File: config.mk
export PLATFORM = ihp-sg13g2
export DESIGN_NAME = uart_tx_arbiter_flat
export DESIGN_NICKNAME = d
export VERILOG_FILES = /design/src/rtl/uart_tx_arb_pkg.sv /design/src/rtl/uart_tx_arbiter_if.sv /design/src/rtl/uart_byte_sequencer.sv /design/src/rtl/uart_tx_arbiter.sv /design/src/flat_wrapper.sv
export SDC_FILE = /design/constraint.sdc
export NUM_CORES = 1
export LEC_CHECK = 0
export ABC_AREA = 1
export BUFFER_PORTS_ARGS = -buffer_cell sg13g2_buf_4
export CAP_MARGIN = 5
export CORE_ASPECT_RATIO = 0.9
export CORE_UTILIZATION = 50
export DETAILED_ROUTE_END_ITERATION = 12
export GPL_TIMING_DRIVEN = 0
export PLACE_DENSITY = 0.77
export SETUP_SLACK_MARGIN = 0.2
export SYNTH_ARGS = -nofsm -noshare
export SYNTH_HDL_FRONTEND = slang
export SYNTH_SLANG_ARGS = --single-unit
File: constraint.sdc
create_clock -name clock -period 1.85 [get_ports clock]
set_clock_uncertainty 0.05 [all_clocks]
set_input_delay 0.185 -clock clock [delete_from_list [all_inputs] [get_ports clock]]
set_output_delay 0.185 -clock clock [all_outputs]
set_load 0.01 [all_outputs]
File: src/rtl/uart_tx_arb_pkg.sv
// Shared types and helpers for the UART transmit arbiter: FSM state encoding,
// byte-count width and the MSB-first pre-alignment used when a word is loaded.
package uart_tx_arb_pkg;

    localparam int BYTE_CNT_W = 2;

    typedef logic [1:0] tx_arb_state_t;

    localparam tx_arb_state_t ST_IDLE      = 2'd0;
    localparam tx_arb_state_t ST_ISSUE     = 2'd1;
    localparam tx_arb_state_t ST_WAIT_ACK  = 2'd2;
    localparam tx_arb_state_t ST_WAIT_DONE = 2'd3;

    // Place the first byte to send in [31:24] so MSB-first always emits the top byte.
    function automatic logic [31:0] msb_align(input logic [31:0] data,
                                              input logic [BYTE_CNT_W-1:0] len);
        logic [31:0] res;
        case (len)
            2'd0:    res = {data[7:0], 24'h000000};
            2'd1:    res = {data[15:0], 16'h0000};
            2'd2:    res = {data[23:0], 8'h00};
            2'd3:    res = data;
            default: res = data;
        endcase
        return res;
    endfunction

endpackage

File: src/rtl/uart_tx_arbiter_if.sv
// Bundle of the two requester handshakes and the UartTx side of the arbiter.
interface uart_tx_arbiter_if;
    import uart_tx_arb_pkg::*;

    logic                  req0_valid;
    logic [31:0]           req0_data;
    logic [BYTE_CNT_W-1:0] req0_len;
    logic                  req0_ready;
    logic                  req1_valid;
    logic [31:0]           req1_data;
    logic [BYTE_CNT_W-1:0] req1_len;
    logic                  req1_ready;
    logic                  tx_start;
    logic [7:0]            sdata;
    logic                  tx_busy;
    logic                  active;
    logic                  grant;

    modport slave (
        input  req0_valid, req0_data, req0_len,
        input  req1_valid, req1_data, req1_len,
        input  tx_busy,
        output req0_ready, req1_ready, tx_start, sdata, active, grant
    );

    modport master (
        output req0_valid, req0_data, req0_len,
        output req1_valid, req1_data, req1_len,
        output tx_busy,
        input  req0_ready, req1_ready, tx_start, sdata, active, grant
    );

endinterface

File: src/rtl/uart_byte_sequencer.sv
// Serialises one loaded 32-bit word into 1-4 bytes toward UartTx, pacing each
// byte on tx_busy with a timeout in case the busy acknowledge never arrives.
module uart_byte_sequencer
    import uart_tx_arb_pkg::*;
#(
    parameter int LSB_FIRST   = 1,
    parameter int ACK_TIMEOUT = 4
) (
    input  logic                  clock,
    input  logic                  resetn,
    input  logic                  load,
    input  logic [31:0]           load_data,
    input  logic [BYTE_CNT_W-1:0] load_len,
    input  logic                  tx_busy,
    output logic                  tx_start,
    output logic [7:0]            sdata,
    output logic                  active,
    output logic                  done
);

    localparam int TMO_W = (ACK_TIMEOUT > 1) ? $clog2(ACK_TIMEOUT) : 1;

    tx_arb_state_t         state_q, state_d;
    logic [31:0]           sr_q, sr_d;
    logic [BYTE_CNT_W-1:0] rem_q, rem_d;
    logic [TMO_W-1:0]      tmo_q, tmo_d;
    logic                  tx_start_q, tx_start_d;
    logic [7:0]            sdata_q, sdata_d;
    logic                  active_q, active_d;
    logic [7:0]            cur_byte_s;
    logic                  done_s;

    // Next-state, shift register, remaining-byte and ack-timeout logic.
    always_comb begin
        state_d    = state_q;
        sr_d       = sr_q;
        rem_d      = rem_q;
        tmo_d      = tmo_q;
        tx_start_d = 1'b0;
        sdata_d    = sdata_q;
        done_s     = 1'b0;
        if (LSB_FIRST != 0) begin
            cur_byte_s = sr_q[7:0];
        end else begin
            cur_byte_s = sr_q[31:24];
        end
        case (state_q)
            ST_IDLE: begin
                if (load) begin
                    if (LSB_FIRST != 0) begin
                        sr_d = load_data;
                    end else begin
                        sr_d = msb_align(load_data, load_len);
                    end
                    rem_d   = load_len;
                    state_d = ST_ISSUE;
                end else begin
                    state_d = ST_IDLE;
                end
            end
            ST_ISSUE: begin
                if (!tx_busy) begin
                    tx_start_d = 1'b1;
                    sdata_d    = cur_byte_s;
                    tmo_d      = {TMO_W{1'b0}};
                    state_d    = ST_WAIT_ACK;
                end else begin
                    state_d = ST_ISSUE;
                end
            end
            ST_WAIT_ACK: begin
                // A lost busy acknowledge must not wedge the shared transmitter.
                if (tx_busy) begin
                    state_d = ST_WAIT_DONE;
                end else if (tmo_q == TMO_W'(ACK_TIMEOUT - 1)) begin
                    state_d = ST_WAIT_DONE;
                end else begin
                    tmo_d = tmo_q + 1'b1;
                end
            end
            ST_WAIT_DONE: begin
                if (!tx_busy) begin
                    if (rem_q == {BYTE_CNT_W{1'b0}}) begin
                        done_s  = 1'b1;
                        state_d = ST_IDLE;
                    end else begin
                        rem_d   = rem_q - 1'b1;
                        state_d = ST_ISSUE;
                        if (LSB_FIRST != 0) begin
                            sr_d = {8'h00, sr_q[31:8]};
                        end else begin
                            sr_d = {sr_q[23:0], 8'h00};
                        end
                    end
                end else begin
                    state_d = ST_WAIT_DONE;
                end
            end
            default: begin
                state_d = ST_IDLE;
            end
        endcase
        active_d = (state_d != ST_IDLE);
    end

    // Sequencer state and registered UartTx-facing outputs.
    always_ff @(posedge clock or negedge resetn) begin
        if (!resetn) begin
            state_q    <= ST_IDLE;
            sr_q       <= 32'h00000000;
            rem_q      <= {BYTE_CNT_W{1'b0}};
            tmo_q      <= {TMO_W{1'b0}};
            tx_start_q <= 1'b0;
            sdata_q    <= 8'h00;
            active_q   <= 1'b0;
        end else begin
            state_q    <= state_d;
            sr_q       <= sr_d;
            rem_q      <= rem_d;
            tmo_q      <= tmo_d;
            tx_start_q <= tx_start_d;
            sdata_q    <= sdata_d;
            active_q   <= active_d;
        end
    end

    assign tx_start = tx_start_q;
    assign sdata    = sdata_q;
    assign active   = active_q;
    assign done     = done_s;

endmodule

File: src/rtl/uart_tx_arbiter.sv
// Grants the shared UART transmitter to the DMA controller or the MCH one word
// at a time; byte pacing is delegated to uart_byte_sequencer.
module uart_tx_arbiter
    import uart_tx_arb_pkg::*;
#(
    parameter int LSB_FIRST      = 1,
    parameter int FIXED_PRIORITY = 0,
    parameter int ACK_TIMEOUT    = 4
) (
    input  logic        clock,
    input  logic        resetn,
    uart_tx_arbiter_if.slave bus
);

    logic                  winner_s;
    logic                  load_s;
    logic [31:0]           load_data_s;
    logic [BYTE_CNT_W-1:0] load_len_s;
    logic                  seq_done_s;
    logic                  ready0_q, ready0_d;
    logic                  ready1_q, ready1_d;
    logic                  grant_q, grant_d;
    logic                  last_grant_q, last_grant_d;
    logic                  word_busy_q, word_busy_d;

    // Winner selection and grant bookkeeping; a word is never preempted.
    always_comb begin
        if (bus.req0_valid && bus.req1_valid) begin
            if (FIXED_PRIORITY != 0) begin
                winner_s = 1'b0;
            end else begin
                winner_s = ~last_grant_q;
            end
        end else if (bus.req1_valid) begin
            winner_s = 1'b1;
        end else begin
            winner_s = 1'b0;
        end
        load_s = (bus.req0_valid | bus.req1_valid) & ~word_busy_q;
        if (winner_s) begin
            load_data_s = bus.req1_data;
            load_len_s  = bus.req1_len;
        end else begin
            load_data_s = bus.req0_data;
            load_len_s  = bus.req0_len;
        end
        ready0_d = load_s & ~winner_s;
        ready1_d = load_s & winner_s;
        if (load_s) begin
            grant_d      = winner_s;
            last_grant_d = winner_s;
            word_busy_d  = 1'b1;
        end else if (seq_done_s) begin
            grant_d      = grant_q;
            last_grant_d = last_grant_q;
            word_busy_d  = 1'b0;
        end else begin
            grant_d      = grant_q;
            last_grant_d = last_grant_q;
            word_busy_d  = word_busy_q;
        end
    end

    // Grant registers; last_grant starts at 1 so requester 0 wins the first tie.
    always_ff @(posedge clock or negedge resetn) begin
        if (!resetn) begin
            ready0_q     <= 1'b0;
            ready1_q     <= 1'b0;
            grant_q      <= 1'b0;
            last_grant_q <= 1'b1;
            word_busy_q  <= 1'b0;
        end else begin
            ready0_q     <= ready0_d;
            ready1_q     <= ready1_d;
            grant_q      <= grant_d;
            last_grant_q <= last_grant_d;
            word_busy_q  <= word_busy_d;
        end
    end

    assign bus.req0_ready = ready0_q;
    assign bus.req1_ready = ready1_q;
    assign bus.grant      = grant_q;

    uart_byte_sequencer #(
        .LSB_FIRST  (LSB_FIRST),
        .ACK_TIMEOUT(ACK_TIMEOUT)
    ) u_seq (
        .clock    (clock),
        .resetn   (resetn),
        .load     (load_s),
        .load_data(load_data_s),
        .load_len (load_len_s),
        .tx_busy  (bus.tx_busy),
        .tx_start (bus.tx_start),
        .sdata    (bus.sdata),
        .active   (bus.active),
        .done     (seq_done_s)
    );

endmodule

File: src/flat_wrapper.sv
// flat-port wrapper written by rule: the top's interface ports become plain ports
module uart_tx_arbiter_flat import uart_tx_arb_pkg::*;
#(
    parameter int LSB_FIRST      = 1,
    parameter int FIXED_PRIORITY = 0,
    parameter int ACK_TIMEOUT    = 4
)
  (clock, resetn, bus_req0_valid, bus_req0_data, bus_req0_len, bus_req1_valid, bus_req1_data, bus_req1_len, bus_tx_busy, bus_req0_ready, bus_req1_ready, bus_tx_start, bus_sdata, bus_active, bus_grant);
  uart_tx_arbiter_if bus_i ();
  input  logic clock;
  input  logic resetn;
  input wire logic [$bits(bus_i.req0_valid)-1:0] bus_req0_valid;
  input wire logic [$bits(bus_i.req0_data)-1:0] bus_req0_data;
  input wire logic [$bits(bus_i.req0_len)-1:0] bus_req0_len;
  input wire logic [$bits(bus_i.req1_valid)-1:0] bus_req1_valid;
  input wire logic [$bits(bus_i.req1_data)-1:0] bus_req1_data;
  input wire logic [$bits(bus_i.req1_len)-1:0] bus_req1_len;
  input wire logic [$bits(bus_i.tx_busy)-1:0] bus_tx_busy;
  output wire logic [$bits(bus_i.req0_ready)-1:0] bus_req0_ready;
  output wire logic [$bits(bus_i.req1_ready)-1:0] bus_req1_ready;
  output wire logic [$bits(bus_i.tx_start)-1:0] bus_tx_start;
  output wire logic [$bits(bus_i.sdata)-1:0] bus_sdata;
  output wire logic [$bits(bus_i.active)-1:0] bus_active;
  output wire logic [$bits(bus_i.grant)-1:0] bus_grant;
  assign bus_i.req0_valid = bus_req0_valid;
  assign bus_i.req0_data = bus_req0_data;
  assign bus_i.req0_len = bus_req0_len;
  assign bus_i.req1_valid = bus_req1_valid;
  assign bus_i.req1_data = bus_req1_data;
  assign bus_i.req1_len = bus_req1_len;
  assign bus_i.tx_busy = bus_tx_busy;
  assign bus_req0_ready = bus_i.req0_ready;
  assign bus_req1_ready = bus_i.req1_ready;
  assign bus_tx_start = bus_i.tx_start;
  assign bus_sdata = bus_i.sdata;
  assign bus_active = bus_i.active;
  assign bus_grant = bus_i.grant;
  uart_tx_arbiter #(.LSB_FIRST(LSB_FIRST), .FIXED_PRIORITY(FIXED_PRIORITY), .ACK_TIMEOUT(ACK_TIMEOUT)) u_core (.clock(clock), .resetn(resetn), .bus(bus_i));
endmodule
== Word level (Yosys, flattened, before mapping) ==
Index checks and enable logic that the tools add are counted.
Word-level totals
  output and inout port bits: 13
  memories kept: 0
  memory bits (read-only): 0
  register bits: 53
  input bits: 73
  word-level logic and storage cells: 72
  memory bits (writable): 0
  bits in latches: 0
Operators by class
  $mul: 0
  $lt $le $gt $ge: 0
  equal/unequal tests: 10
  $add $sub $neg: 2
  reduce and logical (&&, ||, !) cells: 10
  mux-type cells: 30
  shifts and indexed selects: 0
  bitwise logic cells: 8
  divide/modulo/power cells: 0
Operator list (number)
  32-bit two-way mux: 4
  32-bit one-hot mux with 2 select lines: 1
  2-bit two-way mux: 11
  1-bit two-way mux: 11
  2-bit inequality test (second input constant): 5
  2-bit one-hot mux with 2 select lines: 2
  2-bit one-hot mux with 4 select lines: 1
  4-bit AND reduction: 2
  2-bit nonzero test: 4
  2-bit equality test (second input constant): 3
  2-bit zero test: 2
  1-bit inverter: 4
  1-bit bitwise AND: 3
  2-bit by 1-bit adder with 2-bit output (second input constant): 1
  2-bit by 1-bit equality test with 1-bit output (second input constant): 1
  2-bit by 1-bit inequality test with 1-bit output (second input constant): 1
  2-bit AND reduction: 1
  2-bit by 1-bit subtractor with 2-bit output (second input constant): 1
  1-bit logical AND: 1
  1-bit OR: 1

== Logic depth before layout (Yosys ltp) ==
  depth in word-level cells: 6
  depth in mapped cells: 10
  depth with buffers taken out: 8

== Modules after synthesis ==
From an unflattened synthesis, not the netlist that was laid out.
Second synthesis, totals
  cells, all modules: 433
  area total of the unflattened synthesis: 5963.9 µm²
Modules (own cells, without submodules)
  uart_byte_sequencer: cells an instance 299, instances 1, area an instance 4421.7 µm², sequential area each 2351.5 µm²
  uart_tx_arbiter: cells an instance 134, instances 1, area an instance 1542.2 µm², sequential area each 244.9 µm²

== Worst setup path after synthesis ==
Ideal clock, no wire load.
  kind: reg-to-reg
  start point: register u_core.u_seq.state_q[1]
  end point: register u_core.u_seq.sr_q[24]
  clock period less this slack: 0.963 ns
  path buffers: 3
  required time: 1.677 ns
  setup slack: 0.887 ns
  arrival: 0.789 ns
  stages on the path, launching flop included: 11
  setup time: 0.123 ns
  cell sequence: dfrbpq_1 nand2_1 buf_4 nor2_2 nand2_2 nand2_2 inv_4 buf_8 buf_16 nand2_1 o21ai_1
Between the ends
  cells in the longest elaborated chain, start to end: 3
  elaborated cells on any way between the ends: 8
  those cells by class: eq/ne: 4; mux: 1; reduce/logical: 3
RTL lines
  start: declaration: RTL line uart_byte_sequencer.sv:23  | tx_arb_state_t state_q, state_d;
  start signal: assignment: RTL line uart_byte_sequencer.sv:117  | state_q <= state_d;
  2-bit equality test / 2-bit zero test (equally long branches): RTL line uart_byte_sequencer.sv:47  | case (state_q)
  2-bit inequality test (no line), or another cell as far along
  4-bit AND reduction (no line)
  end signal: assignment: RTL line uart_byte_sequencer.sv:118  | sr_q <= sr_d;
  end: declaration: RTL line uart_byte_sequencer.sv:24  | logic [31:0] sr_q, sr_d;
Parallel ways exist; a longest one is shown, timed or not.
A chain may end at the register's enable or synchronous reset.

== Worst setup path in the final report ==
  start point: register u_core.u_seq.state_q[1]
  end point: register u_core.u_seq.sr_q[26]
The elaborated chain is that of the path after synthesis.

==> impl_metrics.tcl <==
set metrics [dict create \
    outcome "completed" \
    cpMostUsedCell "buf_2" \
    critPathTopFamily "buffers and inverters" \
    io-pin-count 86 \
    start_util 0.522 \
    worst_hold_path_type "in2reg" \
    crit_required_ns 1.91 \
    hold_end "u_core.u_seq.sr_q[24]" \
    power.leakage_nw 254 \
    synth.distinct_cells 21 \
    fin_setup_tns_ns 0 \
    final_common_cell "nand2_1" \
    postCtsSetupBuffers 0 \
    antenna_found_initial 0 \
    numPortBuffers 85 \
    cts_tree "built" \
    cts_made_buffers 9 \
    ys_ff_latch 53 \
    setup_violations 0 \
    slew_headroom 0.902 \
    place_hpwl_um 9360 \
    synth_comb_area_leader "simple AND/OR/NAND/NOR gates" \
    drv_fanout 0 \
    hold_path_depth 3 \
    synth_seq_area_share 0.485 \
    clk_latency_ns 0.24 \
    synth.mux.area_fraction 0.0271 \
    grt_pass1_vias 2769 \
    antenna_left 0 \
    finalNonFillerCells 493 \
    crit_buf_inv 7 \
    max_slew.worst_pin.slew_ns 0.246 \
    area_delta_synth_final_pct 29.9 \
    startpoint_type "flip-flop" \
    vias_per_cell 5.27 \
    fin_crit_sh 0.821 \
    clock-sinks 53 \
    hold_viol_final 0 \
    critical_path_arrival_ns 1.58 \
    most-common-layout-cells "nand2_1, buf_4, nor2_1" \
    path_cells "nand2_1, buf_4, buf_2, nor2_2, nand2_2, nand2_2, inv_4, buf_8, buf_2, buf_16, buf_2, nand2_1, o21ai_1" \
    max_freq_ghz 0.658 \
    synth_compound_area_frac 0.0420 \
    grt_pass1_wl_um 17900 \
    worstPathMaxFanout 8 \
    finish.instance_area_um2 6950 \
    crit_slowest_cell "dfrbpq_1" \
    drcViolationCount 0 \
    drive_gt1_frac 0.286 \
    grt_overflow 0 \
    period_minus_slack_ns 1.52 \
    drt_iter0_drc 127 \
    place_congestion 0.553 \
    netlist_instances 367 \
    num_rows 25 \
    r2r_end "u_core.u_seq.sr_q[26]" \
    yosys.area_share.simple 0.370 \
    synthXorXnorAreaFrac 0 \
    fin_nets 565 \
    synth_nets 440 \
    track_usage 0.0834 \
    rrSetupSlack_ns 0.33 \
    firstDrtPassIters 4 \
    die_h_um 133 \
    maxSlewViolCount 0 \
    cts_root_buf "buf_4" \
    grt_max_degree 9 \
    rsz0062_at_grt "no" \
    avgRoutedWirePerCell_um 23.1 \
    num_antenna_cells 0 \
    syn_avg_cell_area_um2 14.6 \
    vias 2599 \
    cts-hold-fix-buffers 0 \
    clk_pin_slew_worst_paths_ns 0.05 \
    placed_cells 481 \
    ir_drop_uv 27300 \
    setup_ws_ns 0.331 \
    max-cap-violations 0 \
    pre_cts_slack_ns 0.0545 \
    dieArea_um2 19200 \
    drt_wl_total_um 11400 \
    powerDensity_nw_per_um2 602 \
    yosys_warnings 1 \
    cts_max_path_buffers 2 \
    max_stage_delay_ns 0.22 \
    cp-end-kind "flip-flop" \
    r2r_start "u_core.u_seq.state_q[1]" \
    taps 0 \
    core_region_area_um2 10300 \
    fp.dieW_um 144 \
    crit_type "reg2reg" \
    hp-start "bus_req0_data[24]" \
    reg2reg_depth 13 \
    place_area_um2 6790 \
    htreeDepth 3 \
    synth_area_um2 5350 \
]
-- where the power goes --
part | internal, mW | total (mW) | switching, mW
logic | 0.701 | 1.37 | 0.672
registers | 2.20 | 2.39 | 0.182
clock network | 0.184 | 0.429 | 0.244
total | 3.09 | 4.19 | 1.10
-- cells in the mapped netlist (all sizes together) --
master,instances,area share
nor2,59,0.081
mux2,8,0.027
o21ai,10,0.017
nand2,145,0.21
nand2b,5,0.0085
a21oi,12,0.020
nand4,1,0.0020
a21o,2,0.0047
dfrbpq,53,0.49
inv,12,0.014
nor2b,8,0.014
buf,21,0.062
nand3,31,0.053
-- flip-flops by register name, indices dropped and copies added, names as in the netlist --
register	cells
u_core.u_seq.tx_start	1
u_core.u_seq.rem_q	2
u_core.u_seq.sdata	8
u_core.u_seq.sr_q	32
u_core.bus.req1_ready	1
u_core.bus.grant	1
u_core.bus.req0_ready	1
u_core.u_seq.active	1
u_core.last_grant_q	1
u_core.u_seq.tmo_q	2
u_core.word_busy_q	1
u_core.u_seq.state_q	2
-- worst register-to-register path, stage delays in order (launching register included) --
cell	delay, ns
dfrbpq_1	0.22
nand2_1	0.05
buf_4	0.09
buf_2	0.13
nor2_2	0.07
nand2_2	0.04
nand2_2	0.09
inv_4	0.04
buf_8	0.07
buf_2	0.18
buf_16	0.12
buf_2	0.13
nand2_1	0.07
o21ai_1	0.05
-- per-stage QoR --
stage               total power, mW   util  hold slack (ns)
global route                   4.43  0.678           0.0868
detailed placement             3.78  0.663            0.232
CTS                            4.21  0.678           0.0910
global placement               3.67  0.642            0.229
floorplan                      3.26      -            0.206
finish                         4.19  0.678            0.101
-- repair_timing --
action	4_1_cts	5_1_grt
pin swaps	0	0
endpoints found under the setup margin	24	23
resized for setup	4	1
-- metal layers --
layer   vias to the layer above  global-route usage  wire length (um)
Metal1                     1450                   -                 -
Metal2                     1112               0.210              6020
Metal3                       37               0.134              5160
Metal4                        0                   0               214
Metal5                        -                   0                 0
-- worst max path at each step --
stage	start	endpoint	depth (start not counted)
after CTS	u_core.u_seq.state_q[1]	u_core.u_seq.sr_q[27]	13
after floorplan	u_core.u_seq.state_q[1]	u_core.u_seq.sr_q[24]	10
after global routing	u_core.u_seq.state_q[1]	u_core.u_seq.sr_q[28]	13
after global placement	bus_req0_valid	u_core.u_seq.sr_q[8]	10
after detailed placement	u_core.u_seq.state_q[1]	u_core.u_seq.sr_q[15]	13
final	u_core.u_seq.state_q[1]	u_core.u_seq.sr_q[26]	13
-- layout make-up --
type / count / area (um^2)
fillers: 524 / 3300
flip-flops and latches: 53 / 2600
multi-input cells: 281 / 2350
repair buffers: 114 / 1450
plain buffers: 21 / 330
clock buffers: 9 / 131
inverters: 12 / 72.6
clock inverters: 3 / 16.3
-- kinds of logic (layout without fill, tap and decap cells) --
logic type / Yosys count / after routing
simple gates: 249 / 249
flops: 53 / 53
buf+inv: 33 / 159
compound gates: 24 / 24
mux: 8 / 8
No activity file was read; power rests on OpenSTA's default activity.
